[config.mk]
export PLATFORM = ihp-sg13g2
export DESIGN_NAME = trencadis_pwm_generator
export DESIGN_NICKNAME = d
export VERILOG_FILES = /design/src/rtl/trencadis_pwm_pkg.sv /design/src/rtl/trencadis_deadtime_inserter.sv /design/src/rtl/trencadis_pwm_generator.sv
export SDC_FILE = /design/constraint.sdc
export NUM_CORES = 1
export LEC_CHECK = 0
export BUFFER_PORTS_ARGS = -buffer_cell sg13g2_buf_2
export CAP_MARGIN = 20
export CORE_MARGIN = 22
export CORE_UTILIZATION = 59
export CTS_BUF_LIST = sg13g2_buf_4
export CTS_CLUSTER_DIAMETER = 120
export DETAILED_ROUTE_END_ITERATION = 8
export PLACE_DENSITY = 0.83
export SYNTH_ARGS = -nofsm -noshare
export SYNTH_HDL_FRONTEND = slang
export SYNTH_SLANG_ARGS = --single-unit
export TNS_END_PERCENT = 10
[constraint.sdc]
create_clock -name clk_i -period 2.7 [get_ports clk_i]
set_input_delay 0.54 -clock clk_i [delete_from_list [all_inputs] [get_ports clk_i]]
set_output_delay 0.54 -clock clk_i [all_outputs]
set_load 0.1 [all_outputs]
[src/rtl/trencadis_pwm_pkg.sv]
// Shared types for the trencadis PWM generator.
// Optional dead-time insertion is enabled with TRENCADIS_PWM_DEADTIME_EN.
package trencadis_pwm_pkg;

  typedef enum logic [1:0] {
    IDLE  = 2'd0,
    RUN   = 2'd1,
    DRAIN = 2'd2
  } pwm_state_e;

  function automatic logic is_active(input pwm_state_e s);
    return (s == RUN) || (s == DRAIN);
  endfunction

endpackage

[src/rtl/trencadis_deadtime_inserter.sv]
// Turns a raw PWM level into a complementary pair with a programmable dead band.
// Present only when TRENCADIS_PWM_DEADTIME_EN is defined.
`ifdef TRENCADIS_PWM_DEADTIME_EN
module trencadis_deadtime_inserter #(
  parameter int DT_SIZE = 4
) (
  input  logic               clk_i,
  input  logic               rst_ni,
  input  logic               run_i,
  input  logic               raw_i,
  input  logic [DT_SIZE-1:0] dead_time_i,
  output logic               pwm_o,
  output logic               pwm_n_o
);

  logic               raw_q;
  logic [DT_SIZE-1:0] band_q, band_d;
  logic               pwm_q, pwm_d;
  logic               pwm_n_q, pwm_n_d;

  // raw_i is the level of the upcoming cycle; any toggle (re)starts the band.
  always_comb begin
    band_d = band_q;
    if (raw_i != raw_q) begin
      band_d = dead_time_i;
    end else if (band_q != '0) begin
      band_d = band_q - 1'b1;
    end
    pwm_d   = run_i && (band_d == '0) && raw_i;
    pwm_n_d = run_i && (band_d == '0) && !raw_i;
  end

  always_ff @(posedge clk_i or negedge rst_ni) begin
    if (!rst_ni) begin
      raw_q   <= 1'b0;
      band_q  <= '0;
      pwm_q   <= 1'b0;
      pwm_n_q <= 1'b0;
    end else begin
      raw_q   <= raw_i;
      band_q  <= band_d;
      pwm_q   <= pwm_d;
      pwm_n_q <= pwm_n_d;
    end
  end

  assign pwm_o   = pwm_q;
  assign pwm_n_o = pwm_n_q;

endmodule
`endif

[src/rtl/trencadis_pwm_generator.sv]
// Tick-driven PWM generator with shadow-buffered period/duty and graceful stop.
// Define TRENCADIS_PWM_DEADTIME_EN to add dead_time_i and dead-band insertion.
module trencadis_pwm_generator
  import trencadis_pwm_pkg::*;
#(
  parameter int SIZE    = 8,
  parameter int DT_SIZE = 4
) (
  input  logic               clk_i,
  input  logic               rst_ni,
  input  logic               en_i,
  input  logic               tick_i,
  input  logic [SIZE-1:0]    period_i,
  input  logic [SIZE-1:0]    duty_i,
  input  logic               update_i,
`ifdef TRENCADIS_PWM_DEADTIME_EN
  input  logic [DT_SIZE-1:0] dead_time_i,
`endif
  output logic               pwm_o,
  output logic               pwm_n_o,
  output logic               period_end_o,
  output logic               update_pending_o,
  output logic               running_o
);

  pwm_state_e      state_q, state_d;
  logic [SIZE-1:0] cnt_q, cnt_d;
  logic [SIZE-1:0] period_q, period_d;
  logic [SIZE-1:0] duty_q, duty_d;
  logic [SIZE-1:0] pend_period_q, pend_period_d;
  logic [SIZE-1:0] pend_duty_q, pend_duty_d;
  logic            pending_q, pending_d;
  logic            period_end_q, period_end_d;
  logic            running_q, running_d;
  logic            raw_d;
  logic            wrap;

  assign wrap = is_active(state_q) && tick_i && (cnt_q == period_q);

  always_ff @(posedge clk_i or negedge rst_ni) begin
    if (!rst_ni) begin
      state_q <= IDLE;
    end else begin
      state_q <= state_d;
    end
  end

  // A re-request during DRAIN wins over the wrap that would end it.
  always_comb begin
    state_d = state_q;
    case (state_q)
      IDLE:    if (en_i) state_d = RUN;
      RUN:     if (!en_i) state_d = DRAIN;
      DRAIN: begin
        if (en_i) begin
          state_d = RUN;
        end else if (wrap) begin
          state_d = IDLE;
        end
      end
      default: state_d = IDLE;
    endcase
  end

  always_comb begin
    cnt_d         = cnt_q;
    period_d      = period_q;
    duty_d        = duty_q;
    pend_period_d = pend_period_q;
    pend_duty_d   = pend_duty_q;
    pending_d     = pending_q;
    if (!is_active(state_q)) begin
      cnt_d = '0;
      if (update_i) begin
        period_d = period_i;
        duty_d   = duty_i;
      end
    end else begin
      if (tick_i) begin
        cnt_d = wrap ? '0 : cnt_q + 1'b1;
      end
      // Apply the old pending pair first so a same-cycle update is deferred.
      if (wrap && pending_q) begin
        period_d  = pend_period_q;
        duty_d    = pend_duty_q;
        pending_d = 1'b0;
      end
      if (update_i) begin
        pend_period_d = period_i;
        pend_duty_d   = duty_i;
        pending_d     = 1'b1;
      end
    end
  end

  // Outputs are computed from next-state values so the registered outputs
  // line up with the cycle's cnt_q/duty_q/state.
  always_comb begin
    running_d    = is_active(state_d);
    raw_d        = running_d && (cnt_d < duty_d);
    period_end_d = wrap;
  end

  always_ff @(posedge clk_i or negedge rst_ni) begin
    if (!rst_ni) begin
      cnt_q         <= '0;
      period_q      <= '0;
      duty_q        <= '0;
      pend_period_q <= '0;
      pend_duty_q   <= '0;
      pending_q     <= 1'b0;
      period_end_q  <= 1'b0;
      running_q     <= 1'b0;
    end else begin
      cnt_q         <= cnt_d;
      period_q      <= period_d;
      duty_q        <= duty_d;
      pend_period_q <= pend_period_d;
      pend_duty_q   <= pend_duty_d;
      pending_q     <= pending_d;
      period_end_q  <= period_end_d;
      running_q     <= running_d;
    end
  end

  assign period_end_o     = period_end_q;
  assign update_pending_o = pending_q;
  assign running_o        = running_q;

`ifdef TRENCADIS_PWM_DEADTIME_EN
  logic [DT_SIZE-1:0] dead_time_q, dead_time_d;

  assign dead_time_d = (!is_active(state_q) || wrap) ? dead_time_i : dead_time_q;

  always_ff @(posedge clk_i or negedge rst_ni) begin
    if (!rst_ni) begin
      dead_time_q <= '0;
    end else begin
      dead_time_q <= dead_time_d;
    end
  end

  trencadis_deadtime_inserter #(
    .DT_SIZE(DT_SIZE)
  ) u_deadtime (
    .clk_i      (clk_i),
    .rst_ni     (rst_ni),
    .run_i      (running_d),
    .raw_i      (raw_d),
    .dead_time_i(dead_time_q),
    .pwm_o      (pwm_o),
    .pwm_n_o    (pwm_n_o)
  );
`else
  logic pwm_q, pwm_n_q;

  always_ff @(posedge clk_i or negedge rst_ni) begin
    if (!rst_ni) begin
      pwm_q   <= 1'b0;
      pwm_n_q <= 1'b0;
    end else begin
      pwm_q   <= raw_d;
      pwm_n_q <= running_d && !raw_d;
    end
  end

  assign pwm_o   = pwm_q;
  assign pwm_n_o = pwm_n_q;

  // DT_SIZE only shapes hardware when dead-time insertion is built in.
  if (DT_SIZE < 1) begin : g_dt_size_invalid
  end
`endif

endmodule

==> metrics.log, run 1 <==
[metrics] Layout Area Growth over Synthesis: 9.92%
[metrics] total setup violations reported at the end of the flow: 0
[metrics] count of unresolved DRC violations after routing: 0
[metrics] GRT Residual Overflow: 0
[metrics] run status: completed
[metrics] portion of the clock cycle consumed by the worst path in the final layout: between 80% and 90%
[metrics] vias in the first global route: around 1,700
[metrics] crit path DAT: around 2400 ps
[metrics] initial standard-cell utilization of the core: between 50% and 60%
[metrics] top cell types by occurrence after synthesis: 47 x dfrbpq_1, 31 x mux2_1, 19 x inv_1, 16 x nor2_1
[metrics] leakage power: between 150 and 200 nW
[metrics] number of max-fanout violations in the final report: 0
[metrics] port bufs: 25
[metrics] area of the die: 16,500 um2
[metrics] Final Hold Slack: around 310 ps
[metrics] deepest clock path buffer count: 2
[metrics] headroom to the max-slew limit: between 80% and 90%
[metrics] type of element launching the critical path: flip-flop
[metrics] core footprint: around 7000 um2
[metrics] CTS root buf: buf_4
[metrics] mean area per synthesized cell: slightly below 20 um2
[metrics] dominant cell type by area after synthesis: dfrbpq_1
[metrics] total number of nets in the final design: roughly 280
[metrics] Cells after Synth: about 210
[metrics] unrepaired setup endpoints after global routing: false
[metrics] number of CTS-inserted buffers: 9
[metrics] path type of the worst min-delay path: reg2reg
[metrics] number of ports placed on the die boundary: 26
[metrics] Highest Clock Rate: 438 MHz
[metrics] power per unit of standard cell area: roughly 380 nW/um2
[metrics] standard-cell row count: 22
[metrics] slew at the pin closest to its max-slew limit: around 350 ps
[metrics] register area share after synthesis: between 50% and 60%
[metrics] Min Clock Period, post-route: between 2000 and 2500 ps
[metrics] RePlAce Congestion: about 0.48
[metrics] HPWL Detailed: between 5000 and 6000 um
[metrics] Synth Warn #: 1
[metrics] largest clock skew in the final design: approximately 4.5 ps
[metrics] first-pass GRT wire length: between 10,000 and 15,000 um
[metrics] standard cell area after detailed placement: approximately 4500 um2
[metrics] clock-pin slew of the registers on the worst-case setup and hold paths: about 50 ps
[metrics] first drt pass iteration count: 4
[metrics] Iter 0 DRT Violations: 40
[metrics] CTS tree: built
[metrics] leading cell type by number of instances after synthesis: dfrbpq_1
[metrics] post-synthesis register bit count: between 40 and 50
[metrics] initial antenna violation count: 0
[metrics] die span in x: roughly 130 um
[metrics] final wirelength: roughly 6300 um
[metrics] finished layout cell area: around 4600 um2
[metrics] GRT Overall Usage: 5.70%
[metrics] top cell type's share of synthesized area: 55.0%
[metrics] mean number of vias per cell: around 6.2
[metrics] pin count of the biggest net entering global routing: 9
[metrics] Max Slew Vio Count: 0
[metrics] count of unique library cells instantiated by Yosys: 30
[metrics] highest fanout seen on the critical path: 7
[metrics] Ant. Diodes: 0
[metrics] vias post-DR: roughly 1,600
[metrics] final hold violations: 0
[metrics] post-cts repair resize count: 0
[metrics] ranking of synthesized cells by area: dfrbpq_1 55%, mux2_1 13%, xor2_1 4.2%, nor2_1 2.8%, inv_1 2.5%
[metrics] Critical Path Sink Type: flip-flop
[metrics] VDD IR-drop max: 3.15 mV
[metrics] Tap Count: 0
[metrics] hold-fix buffers at CTS: 0
[metrics] Post-CTS Setup Inserts: 0
[metrics] synthesized netlist net count: 235
[metrics] required time at the worst-slack endpoint: between 2000 and 3000 ps
[metrics] number of max-cap violations: 0
[metrics] Antenna Nets Post-Route: 0
[metrics] leading register cell type out of synthesis: dfrbpq_1
[metrics] Sink Count: between 40 and 50
[metrics] DR WL/cell: approximately 25 um
[metrics] final-layout setup total negative slack: 0 ps
[metrics] maximum level of the CTS H-tree: 3
[metrics] die height: around 130 um
[metrics] worst-skew pair later-pin latency: 230 ps
[metrics] fraction of final layout cells sized beyond drive strength 1: around 15%
[metrics] Crit Path Class: reg2reg
[metrics] summed instance area of the synthesized netlist: between 4000 and 5000 um2
layout make-up:
type | instances | area, um2
Fill cell | 334 | 2380
Timing Repair Buffer | 39 | 330
Sequential cell | 47 | 2300
Inverter | 19 | 103
Clock inverter | 1 | 5.44
Clock buffer | 9 | 131
Multi-Input combinational cell | 142 | 1730
critical path, cell delays in order (launching register included):
cell      delay (ps)
dfrbpq_1         230
xnor2_1          220
buf_1            160
or2_1            120
nor4_2            50
buf_1            130
or2_2            190
o21ai_1          190
o21ai_1          110
a221oi_1         320
nand4_1          180
and4_1           140
nor3_1           100
state kept, by name (all words and copies together), names as in the netlist:
| signal | cells |
|---|---|
| cnt_q | 8 |
| period_end_o | 1 |
| period_q | 8 |
| pwm_n_o | 1 |
| state_q | 2 |
| pwm_o | 1 |
| duty_q | 8 |
| running_o | 1 |
| pend_period_q | 8 |
| update_pending_o | 1 |
| pend_duty_q | 8 |
layout by cell type, fill, tap and decap left out, drive strengths merged:
cell and instances:
xnor2 5, mux2 32, or4 2, buf 48, a221oi 6, nand3b 1, inv 20, nor2b 2
or3 2, nand4 3, a22oi 6, nand2b 3, o21ai 8, xor2 12, and2 7, or2 5
nor4 3, a21o 1, nor2 16, and4 2, a21oi 4, nand3 2, dfrbpq 47, nand2 12
nor3 8
stage by stage:
stage / power [mW] / util [%] / instances / setup WS, ps
final: 1.75 / 65.9 / 257 / 418
after global routing: 1.82 / 65.9 / 257 / 209
after CTS: 1.76 / 65.9 / 257 / 421
after detailed placement: 1.50 / 64.0 / 247 / 256
after global placement: 1.49 / 64.0 / 247 / 397
after floorplan: 1.41 / - / 214 / 595
per-layer routing:
metal / vias to the layer above / share of wire (%) / track usage [%] / routed length [um]
Metal1: 865 / - / - / -
Metal2: 702 / 57 / 14.8 / 3600
Metal3: 23 / 41 / 8.82 / 2620
Metal4: 0 / 1.9 / 0 / 120
Metal5: - / 0 / 0 / 0
report_power, final:
part / internal, mW / switching [mW] / total (mW)
combinational: 0.155 / 0.158 / 0.313
sequential: 1.12 / 0.0510 / 1.18
clock: 0.123 / 0.137 / 0.261
total: 1.40 / 0.346 / 1.75
worst paths after layout:
path                       slack, ps  depth (start not counted)                            to                  from
min in group asynchronous        560                          1    pend_duty_q[7]$_DFFE_PN0P_                rst_ni
setup / recovery                 420                         12               pwm_o$_DFF_PN0_  state_q[0]$_DFF_PN0_
hold reg to reg                  310                          2           duty_q[0]$_DFF_PN0_   duty_q[0]$_DFF_PN0_
setup reg to reg                 420                         12               pwm_o$_DFF_PN0_  state_q[0]$_DFF_PN0_
hold / removal                   310                          2           duty_q[0]$_DFF_PN0_   duty_q[0]$_DFF_PN0_
max in group asynchronous       1440                          4  pend_period_q[2]$_DFFE_PN0P_                rst_ni
cells by family (layout without fill, tap and decap cells):
family          after synthesis  count (layout)  synth area share, %
buf+inv                      25              68                 3.68
compound gates               25              25                 6.53
flops                        47              47                 55.0
simple gates                 68              68                 15.0
xor+xnor                     17              17                 5.89
mux                          32              32                 13.9
No activity file was read; power rests on OpenSTA's default activity.
==> inputs of run 2 (changes only) <==
==> constraint.sdc (replaced) <==
create_clock -name clk_i -period 2.35 [get_ports clk_i]
set_input_delay 0.47 -clock clk_i [delete_from_list [all_inputs] [get_ports clk_i]]
set_output_delay 0.47 -clock clk_i [all_outputs]
set_load 0.1 [all_outputs]
==> run 2 against run 1 <==
Against the previous run: sequential power rose by 14%; combinational power grew 16%; first-iteration DRC count increased to 2.6 times the previous value; global-route usage rose by 0.28 points; critical path type unchanged; clock power increased by 18%; power up 16%; sequential cell count did not move; clock skew is 3.1 ps higher; largest cell class unchanged; utilization grew 0.29 points; cell count increased by 1.2%.
==> metrics.log, run 2 (same netlist as run 1, synthesis figures left out) <==
[metrics] run status: completed
[metrics] port bufs: 25
[metrics] Ant. Diodes: 0
[metrics] crit path max-delay cell type: a221oi_1
[metrics] switching power total: about 0.41 mW
[metrics] part of the power in combinational logic: 17.9%
[metrics] final hold violations: 0
[metrics] Metal4 wirelength from detailed routing: 169 um
[metrics] GRT Overall Usage: about 6%
[metrics] pin count of the biggest net entering global routing: 9
[metrics] Min Clock Period, post-route: between 2000 and 2500 ps
[metrics] number of max-cap violations: 0
[metrics] Sink Count: between 40 and 50
[metrics] origin of the worst min-delay path: pend_duty_q[1]$_DFFE_PN0P_
[metrics] share of power burned in the clock network: between 10% and 20%
[metrics] portion of the clock cycle consumed by the worst path in the final layout: between 80% and 90%
[metrics] core footprint: approximately 7000 um2
[metrics] Switching Share: 20.3%
[metrics] most frequent standard cell in the layout excluding fill and tap cells: dfrbpq_1
[metrics] leakage power: approximately 170 nW
[metrics] final wirelength: ~6700 um
[metrics] CP max stage delay: between 300 and 400 ps
[metrics] Antenna Nets Post-Route: 0
[metrics] maximum level of the CTS H-tree: 3
[metrics] Highest Clock Rate: between 400 and 500 MHz
[metrics] Layout Area Growth over Synthesis: 10.4%
[metrics] unrepaired setup endpoints after global routing: false
[metrics] top library cells by usage in the layout, fill and taps aside: 47 x dfrbpq_1, 31 x mux2_1, 25 x buf_2
[metrics] path type of the worst min-delay path: reg2reg
[metrics] fraction of final layout cells sized beyond drive strength 1: between 10 and 15%
[metrics] Max Slew Vio Count: 0
[metrics] Reg power frac: about two thirds
[metrics] total power: between 2 and 2.5 mW
[metrics] mean number of vias per cell: between 6 and 7
[metrics] number of fillers in the final layout: 348
[metrics] first-pass GRT wire length: roughly 11,000 um
[metrics] total number of nets in the final design: about 280
[metrics] count of unresolved DRC violations after routing: 0
[metrics] Top Family by Delay on Critical Path: compound AO/OA/AOI/OAI gates
[metrics] HPWL Detailed: roughly 5300 um
[metrics] worst-skew pair later-pin latency: around 230 ps
[metrics] vias in the first global route: 1,716
[metrics] startpoint of the worst-slack reg-to-reg timing path: state_q[0]$_DFF_PN0_
[metrics] Critical Path Sink Type: flip-flop
[metrics] initial antenna violation count: 0
[metrics] Crit path buffers/inverters: 0
[metrics] final-layout setup total negative slack: 0 ps
[metrics] number of ports placed on the die boundary: 26
[metrics] power per unit of standard cell area: 437 nW/um2
[metrics] die height: 128 um
[metrics] clock-pin slew of the registers on the worst-case setup and hold paths: 50 ps
[metrics] critical-path cell list: xnor2_1 > nor4_1 > nand4_1 > a221oi_1 > a22oi_1 > o21ai_1 > a221oi_1 > a21oi_1 > and4_1 > a21o_1
[metrics] RePlAce Congestion: ~0.48
[metrics] Metal2 wire length: around 3700 um
[metrics] GRT Residual Overflow: 0
[metrics] headroom to the max-slew limit: 86.3%
[metrics] total setup violations reported at the end of the flow: 0
[metrics] Iter 0 DRT Violations: ~100
[metrics] internal power consumption: roughly 1.6 mW
[metrics] highest fanout seen on the critical path: 5
[metrics] type of element launching the critical path: flip-flop
[metrics] post-cts repair resize count: 0
[metrics] Tap Count: 0
[metrics] deepest clock path buffer count: 2
[metrics] number of max-fanout violations in the final report: 0
[metrics] standard-cell row count: 22
[metrics] DR WL/cell: about 26 um
[metrics] CTS root buf: buf_4
[metrics] first drt pass iteration count: 4
[metrics] required time at the worst-slack endpoint: 2470 ps
[metrics] largest clock skew in the final design: about 7.5 ps
[metrics] vias post-DR: 1,627
[metrics] crit path DAT: 2220 ps
[metrics] die span in x: 128 um
[metrics] routed wire length on Metal3: 2820 um
[metrics] initial standard-cell utilization of the core: 60.0%
[metrics] slew at the pin closest to its max-slew limit: approximately 340 ps
[metrics] Setup crit start: state_q[0]$_DFF_PN0_
[metrics] Post-CTS Setup Inserts: 0
[metrics] CTS tree: built
[metrics] most numerous cell on the critical path: a221oi_1
[metrics] hold-fix buffers at CTS: 0
[metrics] VDD IR-drop max: ~3.6 mV
[metrics] number of CTS-inserted buffers: 9
[metrics] Crit Path Class: reg2reg
[metrics] area of the die: 16,500 um2
-- run 2: cell count changes in the layout (fill, tap and decap cells not counted) --
cell,change
buf_2,-1
buf_1,+4
-- run 2: worst reg2reg max path, delay by kind of cell (launching register included) --
kind / cells / stage delay (ps)
simple gates: 3 / 660
xor+xnor: 1 / 180
compound gates: 6 / 950
flops: 1 / 210
-- run 2: power by group through the flow --
stage | combinational (mW) | sequential, mW | clock, mW
global route | 0.401 | 1.36 | 0.340
CTS | 0.363 | 1.35 | 0.313
detailed placement | 0.362 | 1.37 | 0
floorplan | 0.258 | 1.37 | 0
finish | 0.363 | 1.35 | 0.309
global placement | 0.348 | 1.36 | 0
-- run 2: worst paths after layout --
check	slack (ps)	depth (start not counted)	endpoint
setup / recovery	240	10	pwm_n_o$_DFF_PN0_
hold reg to reg	320	1	pend_duty_q[1]$_DFFE_PN0P_
max in group asynchronous	1240	4	pend_period_q[5]$_DFFE_PN0P_
hold / removal	320	1	pend_duty_q[1]$_DFFE_PN0P_
min in group asynchronous	480	1	pwm_o$_DFF_PN0_
setup reg to reg	240	10	pwm_n_o$_DFF_PN0_
-- run 2: per-stage QoR --
stage / hold slack, ps / cells / utilization, % / area, um2 / setup WS [ps]
after detailed placement: 308 / 250 / 64.3 / 4490 / 104
after floorplan: 281 / 214 / - / 4190 / 315
final: 319 / 260 / 66.2 / 4620 / 245
after CTS: 319 / 260 / 66.2 / 4620 / 244
after global placement: 300 / 250 / 64.3 / 4490 / 178
after global routing: 332 / 260 / 66.2 / 4620 / 43.6
-- run 2: final cells by class --
| cell class | count | area (um2) | share of cell area, % |
|---|---|---|---|
| clock inverter | 1 | 5.44 | 0.118 |
| timing repair buffer | 42 | 350 | 7.57 |
| multi-input combinational | 142 | 1730 | 37.5 |
| sequential | 47 | 2300 | 49.8 |
| inverter | 19 | 103 | 2.24 |
| clock buffer | 9 | 131 | 2.82 |
-- run 2: per-layer routing --
metal / track usage (%) / up-vias / share of wire [%]
Metal5: 0 / - / 0
Metal4: 0.265 / 0 / 2.5
Metal3: 8.78 / 35 / 42
Metal2: 15.9 / 723 / 55
Metal1: - / 869 / -
==> inputs of run 3 (changes only) <==
--- a/config.mk
+++ b/config.mk
@@ -8,11 +8,11 @@
 export BUFFER_PORTS_ARGS = -buffer_cell sg13g2_buf_2
 export CAP_MARGIN = 20
 export CORE_MARGIN = 22
-export CORE_UTILIZATION = 59
+export CORE_UTILIZATION = 64
 export CTS_BUF_LIST = sg13g2_buf_4
 export CTS_CLUSTER_DIAMETER = 120
 export DETAILED_ROUTE_END_ITERATION = 8
-export PLACE_DENSITY = 0.83
+export PLACE_DENSITY = 0.89
 export SYNTH_ARGS = -nofsm -noshare
 export SYNTH_HDL_FRONTEND = slang
 export SYNTH_SLANG_ARGS = --single-unit
==> constraint.sdc (replaced) <==
create_clock -name clk_i -period 2.62 [get_ports clk_i]
set_input_delay 0.524 -clock clk_i [delete_from_list [all_inputs] [get_ports clk_i]]
set_output_delay 0.524 -clock clk_i [all_outputs]
set_load 0.1 [all_outputs]
==> run 3 against run 2 <==
Against the previous run: global-route usage up 0.19 points; sequential cell count unchanged; sequential share of layout area up 0.31 points; wire length down 2.8%; largest cell class unchanged.
==> metrics.log, run 3 (same netlist as run 1, synthesis figures left out) <==
[metrics] run status: completed
[metrics] crit path max-delay cell type: a221oi_1
[metrics] crit path DAT: 2340 ps
[metrics] Antenna Nets Post-Route: 0
[metrics] initial antenna violation count: 0
[metrics] GRT Residual Overflow: 0
[metrics] largest clock skew in the final design: between 7 and 8 ps
[metrics] reg2reg end: pwm_n_o$_DFF_PN0_
[metrics] leakage power: ~140 nW
[metrics] fraction of final layout cells sized beyond drive strength 1: ~15%
[metrics] total power: 1.82 mW
[metrics] VDD IR-drop max: between 3 and 4 mV
[metrics] startpoint of the worst-slack reg-to-reg timing path: cnt_q[2]$_DFF_PN0_
[metrics] slew at the pin closest to its max-slew limit: ~340 ps
[metrics] Ant. Diodes: 0
[metrics] Layout Area Growth over Synthesis: 9.70%
[metrics] area of the die: roughly 16,000 um2
[metrics] critical-path cell list: buf_2 > inv_1 > or4_1 > nor4_2 > buf_1 > a22oi_1 > o21ai_1 > o21ai_1 > a221oi_1 > nor3_1 > or3_1 > a21o_1
[metrics] most numerous cell on the critical path: o21ai_1
[metrics] GRT Overall Usage: ~6%
[metrics] clock-pin slew of the registers on the worst-case setup and hold paths: around 50 ps
[metrics] vias post-DR: approximately 1,600
[metrics] Post-CTS Setup Inserts: 0
[metrics] number of stages on the worst hold path: 1
[metrics] worst-skew pair later-pin latency: about 230 ps
[metrics] RePlAce Congestion: 0.486
[metrics] port bufs: 25
[metrics] total number of nets in the final design: around 280
[metrics] HPWL Detailed: between 5000 and 6000 um
[metrics] final instance count without filler cells: roughly 260
[metrics] Iter 0 DRT Violations: 93
[metrics] origin of the worst min-delay path: pend_period_q[4]$_DFFE_PN0P_
[metrics] vias in the first global route: between 1,500 and 2,000
[metrics] required time at the worst-slack endpoint: between 2000 and 3000 ps
[metrics] power per unit of standard cell area: 395 nW/um2
[metrics] Min Clock Period, post-route: between 2000 and 2500 ps
[metrics] mean number of vias per cell: approximately 6.3
[metrics] deepest clock path buffer count: 2
[metrics] path type of the worst min-delay path: reg2reg
[metrics] number of CTS-inserted buffers: 9
[metrics] Finished Core Util: a little under three quarters
[metrics] core footprint: roughly 6400 um2
[metrics] top library cells by usage in the layout, fill and taps aside: 47 x dfrbpq_1, 31 x mux2_1, 25 x buf_2
[metrics] number of max-cap violations: 0
[metrics] sequential standard cell area: between 2000 and 2500 um2
[metrics] unrepaired setup endpoints after global routing: false
[metrics] slack of the worst reg-to-reg path: 460 ps
[metrics] highest fanout seen on the critical path: 6
[metrics] CTS root buf: buf_4
[metrics] type of element launching the critical path: input pin
[metrics] final-layout setup total negative slack: 0 ps
[metrics] Tap Count: 0
[metrics] die span in x: 125 um
[metrics] headroom to the max-slew limit: between 80% and 90%
[metrics] DR WL/cell: around 25 um
[metrics] CP max stage delay: slightly above 300 ps
[metrics] first drt pass iteration count: 4
[metrics] Critical Path Sink Type: flip-flop
[metrics] standard-cell row count: 21
[metrics] initial standard-cell utilization of the core: approximately two thirds
[metrics] total area of multi-input combinational cells: ~1700 um2
[metrics] placed instance count: around 250
[metrics] number of max-fanout violations in the final report: 0
[metrics] Sink Count: 47
[metrics] hold-fix buffers at CTS: 0
[metrics] portion of the clock cycle consumed by the worst path in the final layout: a little over four fifths
[metrics] final hold violations: 0
[metrics] number of fillers in the final layout: around 300
[metrics] CTS tree: built
[metrics] total setup violations reported at the end of the flow: 0
[metrics] Max Slew Vio Count: 0
[metrics] first-pass GRT wire length: between 10,000 and 15,000 um
[metrics] maximum level of the CTS H-tree: 3
[metrics] number of ports placed on the die boundary: 26
[metrics] post-cts repair resize count: 0
[metrics] most frequent standard cell in the layout excluding fill and tap cells: dfrbpq_1
[metrics] Crit Path Class: in2reg
[metrics] pin count of the biggest net entering global routing: 9
[metrics] final wirelength: roughly 6500 um
[metrics] die height: between 100 and 150 um
[metrics] endpoint of the worst hold path: pend_period_q[4]$_DFFE_PN0P_
[metrics] depth of the most critical reg-to-reg path: 11
[metrics] count of unresolved DRC violations after routing: 0
[metrics] Highest Clock Rate: 451 MHz
run 3: cell types whose count changed in the layout (fill, tap and decap cells not counted), sizes merged:
cell | previous run | this run
buf | 51 | 47
run 3: how the worst max path moves through the flow:
stage / startpoint / to / slack [ps]
after floorplan: tick_i / pwm_n_o$_DFF_PN0_ / 530
after global placement: tick_i / pwm_n_o$_DFF_PN0_ / 320
after detailed placement: tick_i / pwm_n_o$_DFF_PN0_ / 190
after CTS: tick_i / pwm_o$_DFF_PN0_ / 450
after global routing: cnt_q[2]$_DFF_PN0_ / pwm_n_o$_DFF_PN0_ / 340
final: tick_i / pwm_n_o$_DFF_PN0_ / 400
run 3: area by class of cell:
| cell class | count | area share (%) |
|---|---|---|
| clock buffer | 9 | 2.84 |
| timing repair buffer | 38 | 6.99 |
| inverter | 19 | 2.25 |
| multi-input combinational | 142 | 37.7 |
| sequential | 47 | 50.1 |
| clock inverter | 1 | 0.118 |
run 3: metal layers:
layer,wire length (um),GRT usage (%),vias up,share of wire (%)
Metal4,147,0,0,2.3
Metal3,2860,9.57,34,44
Metal5,0,0,-,0
Metal2,3490,15.9,730,54
Metal1,-,-,860,-
run 3: power breakdown:
group          total [mW]  internal, mW  switching [mW]
logic               0.324         0.159           0.164
registers            1.21          1.16          0.0540
clock network       0.279         0.127           0.152
run 3: per-stage QoR:
stage / hold WS [ps] / setup slack [ps] / instance area (um2)
final: 323 / 402 / 4600
after floorplan: 281 / 531 / 4190
after global routing: 337 / 337 / 4600
after CTS: 325 / 448 / 4600
after detailed placement: 310 / 188 / 4460
after global placement: 300 / 324 / 4460
run 3: critical path: cells and delay by family:
kind | cells | cell delay [ps]
AO/OA/AOI/OAI | 5 | 730
AND/OR/NAND/NOR | 4 | 770
buffers and inverters | 3 | 320
